## src/rtl/multi_mode_timer.sv

```systemverilog
// Single-channel timer/counter with a prescaler, four counting modes, preload,
// synchronised input capture and sticky overflow/capture flags.
module multi_mode_timer #(
  parameter int DATA_WIDTH     = 16,
  parameter int PRESCALE_WIDTH = 8
) (
  input  logic                      CLOCK,
  input  logic                      RESET,
  input  logic                      ENABLE,
  input  logic [1:0]                MODE,
  input  logic [DATA_WIDTH-1:0]     PERIOD,
  input  logic [PRESCALE_WIDTH-1:0] PRESCALE,
  input  logic                      LOAD_STROBE,
  input  logic [DATA_WIDTH-1:0]     LOAD_VALUE,
  input  logic                      CAPTURE_IN,
  input  logic                      CLEAR_FLAGS,
  output logic [DATA_WIDTH-1:0]     DATA,
  output logic [DATA_WIDTH-1:0]     CAPTURE_DATA,
  output logic                      TERMINAL,
  output logic                      OVERFLOW_FLAG,
  output logic                      CAPTURE_FLAG,
  output logic                      RUNNING
);

  typedef enum logic [1:0] {
    IDLE = 2'b00,
    RUN  = 2'b01,
    DONE = 2'b10
  } state_t;

  localparam logic [1:0] MODE_FREE    = 2'b00;
  localparam logic [1:0] MODE_PERIOD  = 2'b01;
  localparam logic [1:0] MODE_ONESHOT = 2'b10;
  localparam logic [1:0] MODE_DOWN    = 2'b11;

  localparam logic [DATA_WIDTH-1:0]     CNT_ONE   = 1;
  localparam logic [DATA_WIDTH-1:0]     CNT_MAX   = '1;
  localparam logic [PRESCALE_WIDTH-1:0] PRESC_ONE = 1;

  state_t                    state_q, state_d;
  logic [1:0]                mode_q, mode_d;
  logic [PRESCALE_WIDTH-1:0] presc_q, presc_d;
  logic [DATA_WIDTH-1:0]     count_q, count_d;
  logic [DATA_WIDTH-1:0]     cap_data_q, cap_data_d;
  logic                      terminal_q, terminal_d;
  logic                      ovf_q, ovf_d;
  logic                      cap_flag_q, cap_flag_d;
  logic                      sync1_q, sync1_d;
  logic                      sync2_q, sync2_d;
  logic                      edge_q, edge_d;
  logic                      tick;
  logic                      cap_detect;
  logic [DATA_WIDTH-1:0]     count_up;

  assign count_up   = count_q + CNT_ONE;
  assign cap_detect = sync2_q & ~edge_q;

  always_comb begin
    state_d    = state_q;
    mode_d     = mode_q;
    presc_d    = presc_q;
    count_d    = count_q;
    cap_data_d = cap_data_q;
    terminal_d = 1'b0;
    ovf_d      = ovf_q;
    cap_flag_d = cap_flag_q;
    sync1_d    = CAPTURE_IN;
    sync2_d    = sync1_q;
    edge_d     = sync2_q;
    tick       = 1'b0;

    if (state_q == IDLE && ENABLE) begin
      state_d = RUN;
      mode_d  = MODE;
    end

    if (state_q == RUN && ENABLE) begin
      if (presc_q == PRESCALE) begin
        tick    = 1'b1;
        presc_d = '0;
      end else begin
        presc_d = presc_q + PRESC_ONE;
      end
    end

    if (tick) begin
      case (mode_q)
        MODE_FREE: begin
          count_d    = count_up;
          terminal_d = (count_q == CNT_MAX);
        end
        MODE_PERIOD: begin
          if (count_q == PERIOD) begin
            count_d    = '0;
            terminal_d = 1'b1;
          end else begin
            count_d = count_up;
          end
        end
        MODE_ONESHOT: begin
          count_d = count_up;
          if (count_up == PERIOD) begin
            terminal_d = 1'b1;
            state_d    = DONE;
          end
        end
        MODE_DOWN: begin
          if (count_q == '0) begin
            count_d    = PERIOD;
            terminal_d = 1'b1;
          end else begin
            count_d = count_q - CNT_ONE;
          end
        end
        default: count_d = count_q;
      endcase
    end

    // A preload wins over any tick in the same cycle, including a one-shot finish.
    if (LOAD_STROBE) begin
      count_d    = LOAD_VALUE;
      presc_d    = '0;
      terminal_d = 1'b0;
      mode_d     = MODE;
      if (state_q != IDLE) begin
        state_d = RUN;
      end
    end

    if (terminal_d) begin
      ovf_d = 1'b1;
    end else if (CLEAR_FLAGS) begin
      ovf_d = 1'b0;
    end

    // Capture the count as it appears after this edge, so it matches DATA.
    if (cap_detect) begin
      cap_data_d = count_d;
      cap_flag_d = 1'b1;
    end else if (CLEAR_FLAGS) begin
      cap_flag_d = 1'b0;
    end
  end

  always_ff @(posedge CLOCK or posedge RESET) begin
    if (RESET) begin
      state_q    <= IDLE;
      mode_q     <= MODE_FREE;
      presc_q    <= '0;
      count_q    <= '0;
      cap_data_q <= '0;
      terminal_q <= 1'b0;
      ovf_q      <= 1'b0;
      cap_flag_q <= 1'b0;
      sync1_q    <= 1'b0;
      sync2_q    <= 1'b0;
      edge_q     <= 1'b0;
    end else begin
      state_q    <= state_d;
      mode_q     <= mode_d;
      presc_q    <= presc_d;
      count_q    <= count_d;
      cap_data_q <= cap_data_d;
      terminal_q <= terminal_d;
      ovf_q      <= ovf_d;
      cap_flag_q <= cap_flag_d;
      sync1_q    <= sync1_d;
      sync2_q    <= sync2_d;
      edge_q     <= edge_d;
    end
  end

  assign DATA          = count_q;
  assign CAPTURE_DATA  = cap_data_q;
  assign TERMINAL      = terminal_q;
  assign OVERFLOW_FLAG = ovf_q;
  assign CAPTURE_FLAG  = cap_flag_q;
  assign RUNNING       = (state_q == RUN) && ENABLE;

endmodule

```

## config.mk

```make
export PLATFORM = asap7
export DESIGN_NAME = multi_mode_timer
export DESIGN_NICKNAME = d
export VERILOG_FILES = /design/src/rtl/multi_mode_timer.sv
export SDC_FILE = /design/constraint.sdc
export NUM_CORES = 1
export LEC_CHECK = 0
export BUFFER_PORTS_ARGS = -buffer_cell BUFx2_ASAP7_75t_R
export CORE_MARGIN = 3
export CORE_UTILIZATION = 45
export CORNER = WC
export DETAILED_ROUTE_END_ITERATION = 6
export PLACE_DENSITY_LB_ADDON = 0.2
export RECOVER_POWER = 100
export SYNTH_ARGS = -nofsm -noshare
export SYNTH_HDL_FRONTEND = slang
export SYNTH_SLANG_ARGS = --single-unit
```

## constraint.sdc

```tcl
# times in ps, capacitances in fF
create_clock -name CLOCK -period 610 [get_ports CLOCK]
set_clock_uncertainty 10 [all_clocks]
set_input_delay 91.5 -clock CLOCK [delete_from_list [all_inputs] [get_ports CLOCK]]
set_output_delay 91.5 -clock CLOCK [all_outputs]
set_load 3 [all_outputs]
```

==> Word level (Yosys, flattened, before mapping) <==
Index checks and enable logic that the tools add are counted.
{ "totals": {"out_inout_bits": 36, "input_bits": 48, "register_bits": 50} }
{ "classes": {"n_reduce_logical": 11, "addsub": 3, "mux": 27, "n_eq_ne": 8, "n_bitwise": 2} }
{ "op_table": {"columns": ["operator", "count"], "rows": [
  ["$mux 16", 4],
  ["$pmux 16 s3", 1],
  ["$eq 16x16->1", 2],
  ["$mux 8", 3],
  ["$add 16x1->16 const B", 1],
  ["$eq 16x16->1 const B", 1],
  ["$logic_not 16->1", 1],
  ["$mux 2", 8],
  ["$sub 16x1->16 const B", 1],
  ["$mux 1", 10],
  ["$reduce_bool 2->1", 5],
  ["$add 8x1->8 const B", 1],
  ["$eq 8x8->1", 1],
  ["$eq 2x1->1 const B", 2],
  ["$eq 2x2->1 const B", 2],
  ["$logic_not 2->1", 2],
  ["$pmux 1 s4", 1],
  ["$logic_and 1x1->1", 2],
  ["$reduce_or 2->1", 1],
  ["$and 1x1->1", 1],
  ["$not 1->1", 1]
]} }

==> Longest topological paths before layout <==
Gate-level depths: netlist of run 1.
{ "depth": {"depth_word": 8, "depth_mapped": 9, "depth_no_buf": 7} }

==> Worst setup path after synthesis of run 1 <==
No wires, ideal clock.
{ "synth_timing": {"path_type": "flip-flop to flip-flop", "startpoint": "reg count_q[2], in the netlist DATA[2]", "endpoint": "reg state_q[0]", "n_path_buf": 2, "path_slack_ps": 13.0, "setup_ps": 13.0, "arrival_ps": 574.0, "path_stages_with_launch": 10, "period_less_slack_ps": 597.0, "cell_sequence": "DFFASRHQNx1 BUFx6f OR4x1 BUFx6f AND2x2 OR5x1 OR5x1 OR5x1 OA21x2 AO221x1"} }
{ "synth_between": {"elab_chain_cells": 7} }
{ "synth_lines": {"columns": ["item", "line", "source"], "rows": [
  ["start, declared", "43", "logic [DATA_WIDTH-1:0] count_q, count_d;"],
  ["start signal, assigned", "162", "count_q <= count_d;"],
  ["$add 16x1->16 (*)", "55", "assign count_up = count_q + CNT_ONE;"],
  ["$eq 16x16->1 (*)", "102", "if (count_up == PERIOD) begin"],
  ["$mux 2 (*)", "102", null],
  ["$mux 2 (*)", "87", "case (mode_q)"],
  ["$mux 2 (*)", "86", "if (tick) begin"],
  ["$mux 2", "125", "if (state_q != IDLE) begin"],
  ["$mux 2 (*)", "120", "if (LOAD_STROBE) begin"],
  ["named net state_d[0]", "40", "state_t state_q, state_d;"],
  ["end signal, assigned", "159", "state_q <= state_d;"],
  ["end, declared", "40", null]
]} }
Mark *: on every way through the listed nets, which the timed path passes. The rest lies on a longest branch.
A chain may end at the register's enable or synchronous reset.

==> Worst setup path in the final report of run 1 <==
{ "layout_timing": {"startpoint": "reg count_q[6], in the netlist DATA[6]", "endpoint": "reg state_q[0]"} }
The elaborated chain is that of the path after synthesis.

==> out/metrics.sh, run 1 <==
FINAL_HOLD_VIOLATIONS=0
MULTIINPUTGATEAREA_UM2=35.15
POST_CTS_SETUP_BUFFERS=0
FLOORPLAN.DIE_AREA_UM2=305.3
MIN_PATH_TYPE='input pin to flip-flop'
TIMING.SETUP.CRITICAL_PATH_CLASS='flip-flop to flip-flop'
FINAL_MAX_SLEW_VIOL_COUNT=37
TRITONCTS_NUM_SINKS=50
INITIAL_UTILIZATION_PCT=46.74
AREA_GROWTH_SYN_TO_FIN_PCT=20.06
OUTCOME='finished with violations'
LEAKAGE_DISSIPATION_uW=0.6639
CTS-BUFFERS-INSERTED=5
SYNTH.YOSYS.SEQ_AREA_SHARE_PCT=32.00
SYNTH_AREA_PER_CELL_UM2=0.1316
CTS.ROOT.BUFFER_CELL='BUFx4'
HPWLAFTERDP_MM=1.341
NUMBER_OF_VIOLATIONS_OF_THE_MAX_CAPACITANCE_LIMIT=0
TIMING.CRITICAL_PATH.ARRIVAL_PS=677
FIRST_PASS_GRT_WIRE_LENGTH_MM=2.455
DETAIL_ROUTE.ITER0.VIOLATIONS=147
REQUIRED_PS=688
DIE_H_UM=17.47
GRT_START_MAX_NET_PINS=37
FINALHOLDWORSTSLACK_PS=13.28
CTS_TREE='built'
HOLD_DEPTH=2
CPMOSTUSEDCELL='OR3x1'
NETS=640
DIE_W_UM=17.47
FINALSETUPTNS_PS=0
PLACEMENT_ROWS=41
CRITICAL_PATH_DEPTH=7
ROUTE.DETAILED.DRC=0
CRIT_CHAIN='OR3x1 > OR4x1 > OR3x1 > XNOR2x2 > OR5x1 > OA21x2 > AO221x1'
CRIT_PATH_END_KIND='flip-flop'
SYN_INST=450
NETLIST_TOP_CELLS_AREA='DFFASRHQNx1 (32%), XNOR2x2 (9.5%), AO21x1 (5.3%)'
CLKLATENCYLATEPIN_PS=89
DP_CELLS=666
TIMING.SLEW.HEADROOM_PCT=-50.25
FAILED_CHECKS='max-slew violations'
SEQCELLAREA_UM2=18.95
FINISH.INSTANCE_AREA_UM2=71.12
CTSLONGESTPATHBUFFERS=2
I_O_PIN_COUNT=84
FINAL.MIN_CLOCK_PERIOD_PS=599.1
AREA_POST_PLACEMENT_UM2=69.85
PEAKVDDDROP_uV=1369
GRT_USE_TOTAL_PCT=6.377
WIRE_PER_INST_UM=2.441
NUM_VIAS=4867
YS_TYPES=37
ROUTED_VIA_DENSITY=7.210
TOTALWIRELENGTH_MM=1.648
FINALWEIGHTEDCONGESTION=0.5951
PATH_MAX_FANOUT=8
ANTENNA_LEFT=0
POWER.DENSITY_CELL_AREA_nW_PER_UM2=2975
NETLIST.AREA_LEADER.SHARE_PCT=32.00
WORST_PATH_SLOWEST_CELL='DFFASRHQNx1'
CORE-AREA_UM2=126.7
INSTANCES_NO_FILL=675
WORST_SLEW_PIN_SLEW_PS=480.8
INSERTEDDIODECOUNT=0
POST_SYNTH_INSTANCE_AREA_UM2=59.24
SYNTHDOMINANTAREACELLTYPE='DFFASRHQNx1'
LAYOUT_WORST_PATH_CYCLE_SHARE_PCT=98.22
YOSYSWARNINGS=1
CRITICAL_PATH.TOP_DELAY_FAMILY='simple AND/OR/NAND/NOR gates'
DETAIL_ROUTE.FIRST_PASS.ITERATIONS=4
CLOCK_TREE.HTREE_LEVEL_COUNT=2
NUM-FILL-CELLS=770
BIGGEST_CELL_DELAY_ALONG_THE_CRITICAL_PATH_PS=136
NUMPORTBUFFERS=83
FINALPOWER_uW=211.6
FINALSETUPVIOLATIONS=0
WORSTSETUPSTARTPOINTTYPE='flip-flop'
R2R.WORST_PATH.CELLS=7
RSZ0062_AT_GRT='false'
WORSTPATHBUFFERINVERTERCOUNT=0
CLKTRANSATPATHREGS_PS=43
POST_ROUTE_CELLS_DRIVE_ABOVE_1_SHARE_PCT=39.97
VIA_COUNT_OF_THE_FIRST_GLOBAL_ROUTING_PASS=4413
CLOCK.FMAX_MHz=1669
GRT_REMAINING_OVERFLOW=0
SYNTH_SEQ_CELLS=50
==> final cells by class <==
class,instances,area share (%)
clock buffers,6,0.9635
clock inverters,2,0.5535
inverters,60,3.690
multi-input cells,308,49.43
flip-flops and latches,50,26.65
well taps,82,3.362
tie cells,50,3.075
repair buffers,117,12.28
==> cell usage after synthesis (all sizes together) <==
| cell type | count |
|---|---|
| OA211 | 7 |
| OA21 | 29 |
| OA33 | 1 |
| NAND3 | 2 |
| NOR2 | 15 |
| OR2 | 8 |
| OR4 | 14 |
| NOR3 | 1 |
| OA31 | 1 |
| OR3 | 16 |
| OAI21 | 8 |
| AND3 | 17 |
| BUF | 31 |
| AOI22 | 2 |
| AO32 | 1 |
| XOR2 | 14 |
| TIEHI | 1 |
| INV | 60 |
| OAI22 | 7 |
| AOI211 | 6 |
| AOI21 | 11 |
| AO21 | 36 |
| AND2 | 14 |
| AOI221 | 2 |
| AO22 | 9 |
| AND4 | 10 |
| AO221 | 9 |
| OR5 | 7 |
| MAJ | 1 |
| DFFASRHQN | 50 |
| NAND2 | 19 |
| XNOR2 | 35 |
| OA22 | 1 |
| AND5 | 5 |
==> cells in the final DEF (no fill, tap or decap), types with 6 or more instances in the layout <==
cell type,count
AND2x2,14
AND3x1,17
AND4x1,10
AO21x1,36
AO221x1,9
AO22x1,9
AOI211x1,6
AOI21x1,11
BUFx2,113
DFFASRHQNx1,50
INVx1,60
NAND2x1,19
NOR2x1,15
OA211x2,7
OA21x2,29
OAI21x1,8
OAI22x1,7
OR2x2,8
OR3x1,16
OR4x1,13
OR5x1,7
TIEHIx1,50
XNOR2x2,35
XOR2x2,14
==> path summary, 6_finish.rpt <==
kind | slack [ps] | end | from
max in group asynchronous | 247 | DATA[12] | RESET
min in group asynchronous | 122 | CAPTURE_DATA[5] | RESET
max | 11 | state_q[0] | DATA[6]
max reg2reg | 11 | state_q[0] | DATA[6]
min | 13 | sync1_q | CAPTURE_IN
min reg2reg | 57 | edge_d | sync1_q
==> registers in the layout, indices dropped and copies added, names as in the netlist <==
register / cells
CAPTURE_DATA: 16
DATA: 16
presc_q: 8
mode_q: 2
state_q: 2
CAPTURE_FLAG: 1
OVERFLOW_FLAG: 1
TERMINAL: 1
edge_d: 1
edge_q: 1
sync1_q: 1
==> repair_timing <==
| item | CTS | global route |
|---|---|---|
| hold buffers | 1 | 0 |
| gates resized for setup | 0 | 6 |
| setup endpoints to repair | 0 | 4 |
| endpoints found under the hold margin | 1 | 0 |
==> kinds of logic after synthesis <==
group / after synthesis / synth area share [%]
compound gates: 130 / 25.38
simple gates: 128 / 20.45
buf+inv: 91 / 8.614
flops: 50 / 32.00
xor+xnor: 49 / 13.27
fa+ha+maj: 1 / 0.2215
other cells: 1 / 0.07384
==> stage by stage <==
stage	setup WS [ps]	util [%]
finish	10.87	56.12
CTS	3.164	56.03
detailed placement	7.741	55.12
global route	1.464	56.12
floorplan	13.03	-
global placement	15.06	55.12
==> power by group <==
group / internal [uW] / leakage [uW] / switching [uW]
Sequential: 68.2 / 0.116 / 7.01
Clock: 17.6 / 0.0145 / 26.8
Combinational: 44.3 / 0.533 / 47.2
==> per-layer routing <==
layer	wire length [um]	vias to the layer above	global-route usage, %
M1	-	1802	-
M5	77	0	1.977
M2	588	2695	13.24
M6	0	0	0
M4	211	57	3.533
M7	0	-	0
M3	771	313	12.41
No activity file was read; power rests on OpenSTA's default activity.
==> run 2, diff against run 1 <==
CORE_UTILIZATION = 52   (was 45)
CTS_CLUSTER_DIAMETER = 50   (was default)
GPL_TIMING_DRIVEN = 1   (was default)
==> run 2 against run 1 <==
The flow still finishes with violations (max-slew violations). Register-to-register slack improved by 7 ps. Utilization increased by 8.8 points. Sequential share of layout area increased by 0.12 points. Routed wire length decreased by 3.5%. Critical path type unchanged.
==> out/metrics.sh, run 2 (synthesized netlist as in run 1, its figures left out) <==
GRT_USE_TOTAL_PCT=6.639  # was 6.377%
PLACEMENT_ROWS=38  # was 41
FINAL_HOLD_VIOLATIONS=0  # unchanged
WORSTPATHBUFFERINVERTERCOUNT=1  # was 0
FLOORPLAN.DIE_AREA_UM2=278.0  # was 305.3 um^2
NUM-FILL-CELLS=628  # was 770
M3_LENGTH_UM=776  # was 771 um
POST_ROUTE_CELLS_DRIVE_ABOVE_1_SHARE_PCT=40.27  # was 39.97%
WORSTSETUPSTARTPOINTTYPE='flip-flop'  # unchanged
DETAIL_ROUTE.ITER0.VIOLATIONS=107  # was 147
BIGGEST_CELL_DELAY_ALONG_THE_CRITICAL_PATH_PS=104  # was 136 ps
DIE_H_UM=16.67  # was 17.47 um
HPWLAFTERDP_MM=1.309  # was 1.341 mm
FINISH.INSTANCE_AREA_UM2=70.82  # was 71.12 um^2
FINALSETUPTNS_PS=0  # unchanged
TIMING.SETUP.CRITICAL_PATH_CLASS='flip-flop to flip-flop'  # unchanged
FIRST_PASS_GRT_WIRE_LENGTH_MM=2.385  # was 2.455 mm
CTS-BUFFERS-INSERTED=5  # unchanged
SWITCHINGPOWER_uW=80.93  # was 80.96 uW
GRT_REMAINING_OVERFLOW=0  # unchanged
NETS=643  # was 640
NUMBER_OF_VIOLATIONS_OF_THE_MAX_CAPACITANCE_LIMIT=0  # unchanged
WORST_PATH_SLOWEST_CELL='DFFASRHQNx1'  # unchanged
WIRE_PER_INST_UM=2.368  # was 2.441 um
AREA_GROWTH_SYN_TO_FIN_PCT=19.54  # was 20.06%
CTS.ROOT.BUFFER_CELL='BUFx4'  # unchanged
POWER.DENSITY_CELL_AREA_nW_PER_UM2=2987  # was 2975 nW/um^2
POWER.SHARE.CLOCK_PCT=21.2  # was 21.0%
UTILIZATION_PCT=64.88  # was 56.12%
ANTENNA_LEFT=0  # unchanged
FINAL_CELL_MIX='BUFx2 (117), INVx1 (60), DFFASRHQNx1 (50), TIEHIx1 (50), AO21x1 (36)'  # was BUFx2 (113), INVx1 (60), DFFASRHQNx1 (50), TIEHIx1 (50), AO21x1 (36)
AREA_POST_PLACEMENT_UM2=69.85  # unchanged
REQUIRED_PS=685  # was 688 ps
MIN_PATH_TYPE='input pin to flip-flop'  # unchanged
FINAL.MIN_CLOCK_PERIOD_PS=592.3  # was 599.1 ps
CLKLATENCYLATEPIN_PS=88  # was 89 ps
CTS_TREE='built'  # unchanged
TOTALWIRELENGTH_MM=1.591  # was 1.648 mm
FINALWEIGHTEDCONGESTION=0.6177  # was 0.5951
VIA_COUNT_OF_THE_FIRST_GLOBAL_ROUTING_PASS=4444  # was 4413
CORE-AREA_UM2=109.1  # was 126.7 um^2
POWER.COMBINATIONAL.FRACTION_PCT=43.4  # was 43.5%
CRIT_PATH_END_KIND='flip-flop'  # unchanged
M4ROUTEDLENGTH_UM=200  # was 211 um
TIMING.CRITICAL_PATH.ARRIVAL_PS=667  # was 677 ps
SEQUENTIALPOWERSHARE_PCT=35.5  # was 35.6%
CRITICAL_PATH.TOP_DELAY_FAMILY='simple AND/OR/NAND/NOR gates'  # unchanged
LEAKAGE_DISSIPATION_uW=0.6627  # was 0.6639 uW
DP_CELLS=663  # was 666
GRT_START_MAX_NET_PINS=37  # unchanged
NUM_VIAS=4817  # was 4867
M2_LENGTH_UM=527  # was 588 um
PEAKVDDDROP_uV=1519  # was 1369 uV
P_INT_uW=129.9  # was 130.0 uW
FAILED_CHECKS='max-slew violations'  # unchanged
PATH_MAX_FANOUT=8  # unchanged
POWER.SHARE.SWITCHING_PCT=38.26  # about the same
DETAIL_ROUTE.FIRST_PASS.ITERATIONS=4  # unchanged
CTSLONGESTPATHBUFFERS=2  # unchanged
INSTANCES_NO_FILL=672  # was 675
FINALSETUPVIOLATIONS=0  # unchanged
OUTCOME='finished with violations'  # unchanged
TRITONCTS_NUM_SINKS=50  # unchanged
I_O_PIN_COUNT=84  # unchanged
FINALPOWER_uW=211.5  # was 211.6 uW
WORST_SLEW_PIN_SLEW_PS=468.7  # was 480.8 ps
CLKTRANSATPATHREGS_PS=50  # was 43 ps
CLOCK_TREE.HTREE_LEVEL_COUNT=2  # unchanged
ROUTE.DETAILED.DRC=0  # unchanged
INITIAL_UTILIZATION_PCT=54.28  # was 46.74%
TIMING.SLEW.HEADROOM_PCT=-46.47  # was -50.25%
CRIT_CHAIN='BUFx3 > OR5x1 > OR4x1 > XNOR2x2 > OR3x1 > OR5x1 > OA21x2 > AO221x1'  # was OR3x1 > OR4x1 > OR3x1 > XNOR2x2 > OR5x1 > OA21x2 > AO221x1
LAYOUT_WORST_PATH_CYCLE_SHARE_PCT=97.10  # was 98.22%
DIE_W_UM=16.67  # was 17.47 um
NUMPORTBUFFERS=83  # unchanged
CLOCK.FMAX_MHz=1688  # was 1669 MHz
FINAL_COMMON_CELL='BUFx2'  # unchanged
CPMOSTUSEDCELL='OR5x1'  # was OR3x1
FINAL_MAX_SLEW_VIOL_COUNT=37  # unchanged
RSZ0062_AT_GRT='false'  # unchanged
INSERTEDDIODECOUNT=0  # unchanged
ROUTED_VIA_DENSITY=7.168  # was 7.210
## run 2: cell types whose count changed in the layout (fill, tap and decap cells not counted), sizes merged
cell,change
BUF,+3
CKINVDC,-1
INV,+1
## run 2: worst paths after layout
path	start	slack (ps)	depth (start not counted)	to
worst max-delay path	DATA[2]	18	8	state_q[0]
worst min-delay path	CAPTURE_IN	12	2	sync1_q
max in group asynchronous	RESET	250	3	presc_q[5]
min in group asynchronous	RESET	114	2	CAPTURE_DATA[6]
worst max register to register	DATA[2]	18	8	state_q[0]
worst min register to register	sync1_q	57	1	edge_d
## run 2: metrics by stage
| stage | setup slack (ps) | hold WS (ps) |
|---|---|---|
| floorplan | 13.03 | 57.23 |
| global placement | 24.02 | 57.76 |
| detailed placement | 15.96 | 59.37 |
| CTS | 9.517 | 12.20 |
| global route | 4.013 | 7.348 |
| finish | 17.70 | 11.92 |
## run 2: metal layers
metal,GRT usage [%],share of wire [%],vias up
M6,0,0,0
M4,2.739,13,65
M2,13.22,33,2592
M5,2.272,5.5,0
M3,13.92,49,352
M1,-,-,1808
M7,0,0,-
## run 2: repair_timing
action                                 4_1_cts  5_1_grt
endpoints found under the hold margin        1        0
gates resized for setup                      0        2
setup endpoints to repair                    0        1
setup buffers                                0        0
hold buffers                                 1        0
## run 2: final cells by class
| cell class | count | area (um^2) | area share, % |
|---|---|---|---|
| Clock inverter | 2 | 0.2041 | 0.2882 |
| Inverter | 60 | 2.624 | 3.706 |
| Clock buffer | 6 | 0.6853 | 0.9677 |
| Timing Repair Buffer | 120 | 8.792 | 12.42 |
| Tie cell | 50 | 2.187 | 3.088 |
| Multi-Input combinational cell | 308 | 35.15 | 49.64 |
| Sequential cell | 50 | 18.95 | 26.77 |
| Tap cell | 76 | 2.216 | 3.130 |
## run 2: power groups by stage
stage          registers [uW]  clock network [uW]  logic (uW)
2_1_floorplan            74.9                   0        71.8
3_3_place_gp             76.5                   0        91.0
3_5_place_dp             76.8                   0        91.6
4_1_cts                  75.0                44.8        92.1
5_1_grt                  75.7                47.2        96.5
6_report                 75.0                44.7        91.8
==> run 3, diff against run 2 <==
ABC_AREA = 1   (was default)
CORE_UTILIZATION = 53   (was 52)
MAX_ROUTING_LAYER = M5   (was default)
SETUP_SLACK_MARGIN = 20.0   (was default)
==> run 3 against run 2 <==
The run still ends with max-slew violations unresolved. Synthesized area up 15%. Combinational power rose by 12%. Clock-buffer cell count is the same. Sequential share of layout area shrank 2.6 points. Hold slack improved by 5.5 ps. Fmax grew 2.8%. Setup slack better by 16 ps. Synthesized cell count up 21%. Cell area grew 11%. Total power increased by 2.0%. Global-route usage is 2.0 points higher.
==> out/metrics.sh, run 3 <==
OUTCOME='finished with violations'  # unchanged
FAILED_CHECKS='max-slew violations'  # unchanged
FINISH.INSTANCE_AREA_UM2=78.48  # was 70.82 um^2
INSERTEDDIODECOUNT=0  # unchanged
TOTALWIRELENGTH_MM=1.663  # was 1.591 mm
UTILIZATION_PCT=62.82  # was 64.88%
NETS=729  # was 643
TIMING.SETUP.CRITICAL_PATH_CLASS='flip-flop to flip-flop'  # unchanged
LAYOUT_WORST_PATH_CYCLE_SHARE_PCT=94.46  # was 97.10%
YOSYS_MOST_USED_DFF='DFFASRHQNx1'  # unchanged
MIN_PATH_TYPE='input pin to flip-flop'  # unchanged
ANTENNA_LEFT=0  # unchanged
RSZ0062_AT_GRT='false'  # unchanged
PLACEMENT_ROWS=41  # was 38
YS_TYPES=33  # was 37
TOPROUTINGLAYERUSED='M5'  # unchanged
CTS-BUFFERS-INSERTED=5  # unchanged
FINALSETUPTNS_PS=0  # unchanged
CLOCK_TREE.HTREE_LEVEL_COUNT=2  # unchanged
FIRST_PASS_GRT_WIRE_LENGTH_MM=2.572  # was 2.385 mm
M2_LENGTH_UM=595  # was 527 um
CTS-RESIZED-GATES=0  # unchanged
CTS.ROOT.BUFFER_CELL='BUFx4'  # unchanged
FINAL_COMMON_CELL='BUFx2'  # unchanged
INSTANCES_NO_FILL=763  # was 672
ROUTED_VIA_DENSITY=6.592  # was 7.168
SYNTH_MOST_COMMON_CELL='INVx1'  # unchanged
YOSYSWARNINGS=1  # unchanged
DIE_H_UM=17.35  # was 16.67 um
NUM_VIAS=5030  # was 4817
HPWLAFTERDP_MM=1.421  # was 1.309 mm
AREA_POST_PLACEMENT_UM2=77.96  # was 69.85 um^2
LEAKAGE_DISSIPATION_uW=0.7238  # was 0.6627 uW
DIE_W_UM=17.35  # was 16.67 um
REQUIRED_PS=656  # was 685 ps
WORST_PATH_SLOWEST_CELL='DFFASRHQNx1'  # unchanged
CLOCK.FMAX_MHz=1736  # was 1688 MHz
PEAKVDDDROP_uV=1272  # was 1519 uV
NUMBER_OF_VIOLATIONS_OF_THE_MAX_CAPACITANCE_LIMIT=0  # unchanged
GRT_START_MAX_NET_PINS=35  # was 37
WIRE_PER_INST_UM=2.180  # was 2.368 um
NETLIST.AREA_LEADER.SHARE_PCT=27.75  # was 32.00%
PATH_MAX_FANOUT=6  # was 8
INITIAL_UTILIZATION_PCT=54.66  # was 54.28%
CLKLATENCYLATEPIN_PS=84  # was 88 ps
CRIT_PATH_END_KIND='flip-flop'  # unchanged
VIA_COUNT_OF_THE_FIRST_GLOBAL_ROUTING_PASS=4716  # was 4444
CTSLONGESTPATHBUFFERS=2  # unchanged
I_O_PIN_COUNT=84  # unchanged
FINAL.MIN_CLOCK_PERIOD_PS=576.2  # was 592.3 ps
YOSYS-TOP-CELLS-COUNT='INVx1 (80), NOR2x1 (60), NAND2x1 (58)'  # was INVx1 (60), DFFASRHQNx1 (50), AO21x1 (36)
GRT_REMAINING_OVERFLOW=0  # unchanged
ROUTE.DETAILED.DRC=0  # unchanged
POST_ROUTE_CELLS_DRIVE_ABOVE_1_SHARE_PCT=33.48  # was 40.27%
FINAL_MAX_SLEW_VIOL_COUNT=35  # was 37
FINALWEIGHTEDCONGESTION=0.6824  # was 0.6177
NETLIST_TOP_CELLS_AREA='DFFASRHQNx1 (28%), AOI21x1 (9.6%), XOR2x2 (8.0%)'  # was DFFASRHQNx1 (32%), XNOR2x2 (9.5%), AO21x1 (5.3%)
WORSTSETUPSTARTPOINTTYPE='flip-flop'  # unchanged
AREA_GROWTH_SYN_TO_FIN_PCT=14.92  # was 19.54%
DETAIL_ROUTE.ITER0.VIOLATIONS=130  # was 107
CLKTRANSATPATHREGS_PS=41  # was 50 ps
SYNTH.YOSYS.SEQ_AREA_SHARE_PCT=27.75  # was 32.00%
FINALHOLDWORSTSLACK_PS=17.43  # was 11.92 ps
SYN_INST=545  # was 450
CORE-AREA_UM2=124.9  # was 109.1 um^2
POWER.DENSITY_CELL_AREA_nW_PER_UM2=2749  # was 2987 nW/um^2
FLOORPLAN.DIE_AREA_UM2=301.1  # was 278.0 um^2
FINALSETUPVIOLATIONS=0  # unchanged
GRT_USE_TOTAL_PCT=8.643  # was 6.639%
FINAL_CELL_MIX='BUFx2 (106), INVx1 (82), NOR2x1 (62)'  # was BUFx2 (117), INVx1 (60), DFFASRHQNx1 (50), TIEHIx1 (50), AO21x1 (36)
SYNTH_ASYNC_SR_FLOP_SHARE_PCT=100.0  # unchanged
DP_CELLS=754  # was 663
CTS_TREE='built'  # unchanged
TIMING.CRITICAL_PATH.ARRIVAL_PS=622  # was 667 ps
MULTIINPUTGATEAREA_UM2=42.78  # was 35.15 um^2
CRIT_CHAIN='NOR2x1 > NAND2x2 > NOR2x2 > NAND3x1 > XNOR2x1 > NAND3x2 > INVx2 > NAND2x1 > NOR2x1 > NAND3x1 > AOI21x1'  # was BUFx3 > OR5x1 > OR4x1 > XNOR2x2 > OR3x1 > OR5x1 > OA21x2 > AO221x1
SYNTH_SEQ_CELLS=50  # unchanged
BIGGEST_CELL_DELAY_ALONG_THE_CRITICAL_PATH_PS=123  # was 104 ps
NUM-FILL-CELLS=711  # was 628
SYNTHDOMINANTAREACELLTYPE='DFFASRHQNx1'  # unchanged
M4ROUTEDLENGTH_UM=201  # was 200 um
WORST_SLEW_PIN_SLEW_PS=450.5  # was 468.7 ps
SEQCELLAREA_UM2=18.95  # unchanged
FINAL_HOLD_VIOLATIONS=0  # unchanged
M3_LENGTH_UM=771  # was 776 um
SYNTH_AREA_PER_CELL_UM2=0.1253  # was 0.1316 um^2
DETAIL_ROUTE.FIRST_PASS.ITERATIONS=4  # unchanged
POST_SYNTH_INSTANCE_AREA_UM2=68.29  # was 59.24 um^2
TRITONCTS_NUM_SINKS=50  # unchanged
NUMPORTBUFFERS=83  # unchanged
TIMING.SLEW.HEADROOM_PCT=-40.78  # was -46.47%
[run 3: changes by cell type in the layout (fill, tap and decap cells not counted), sizes merged, moves of 20 or more]
cell | before | now
NOR2 | 15 | 65
NAND2 | 19 | 67
AOI21 | 11 | 56
INV | 62 | 85
AND2 | 14 | 35
OAI21 | 8 | 29
XOR2 | 14 | 35
OA21 | 29 | 9
[run 3: cell type report]
| cell class | count | share of cell area, % |
|---|---|---|
| clock buffers | 6 | 0.7431 |
| clock inverters | 1 | 0.1115 |
| inverters | 84 | 4.719 |
| multi-input cells | 384 | 54.50 |
| flip-flops and latches | 50 | 24.15 |
| well taps | 82 | 3.047 |
| tie cells | 50 | 2.787 |
| repair buffers | 106 | 9.939 |
[run 3: cells by family (layout without fill, tap and decap cells)]
logic type,count (synthesis),in the layout,share of synthesized area [%]
flip-flops,50,50,27.75
XOR/XNOR,51,51,12.04
AO/OA/AOI/OAI,122,122,19.66
AND/OR/NAND/NOR,211,211,31.19
other,1,50,0.06405
buffers and inverters,110,197,9.287
[run 3: through the flow]
stage          total power (uW)  setup slack (ps)
6_report                  215.8             33.82
2_1_floorplan             160.5             99.11
3_5_place_dp              180.9             44.31
3_3_place_gp              180.0             51.53
5_1_grt                   224.5             15.41
4_1_cts                   217.7             39.54
[run 3: routing by layer]
layer  vias to the layer above  global-route usage [%]
M1                        1910                       -
M5                           0                   2.254
M7                           -                       -
M3                         344                   12.68
M2                        2706                   15.03
M4                          70                   2.389
M6                           0                       -
[run 3: worst max-delay path: cells and delay by family (launching register included)]
family | cells | cell delay (ps)
AND/OR/NAND/NOR | 8 | 321
AO/OA/AOI/OAI | 1 | 18
flip-flops | 1 | 123
XOR/XNOR | 1 | 55
buffers and inverters | 1 | 15
[run 3: final timing paths]
kind	slack [ps]	startpoint	endpoint	cells after the start
worst max-delay path	34	DATA[1]	state_q[1]	11
worst min-delay path	17	CAPTURE_IN	sync1_q	2
worst max register to register	34	DATA[1]	state_q[1]	11
worst min register to register	58	sync1_q	edge_d	1
max in group asynchronous	250	RESET	state_q[1]	3
min in group asynchronous	114	RESET	CAPTURE_DATA[9]	2
[run 3: power breakdown]
group | internal, uW | total (uW) | switching [uW]
logic | 43.7 | 103 | 59.0
registers | 68.9 | 75.4 | 6.42
clock network | 13.6 | 37.1 | 23.5
[run 3: what timing repair did]
| action | in CTS | in global routing |
|---|---|---|
| hold buffers | 1 | 0 |
| hold endpoints to repair | 1 | 0 |
| setup endpoints to repair | 0 | 3 |
| setup buffers | 0 | 1 |
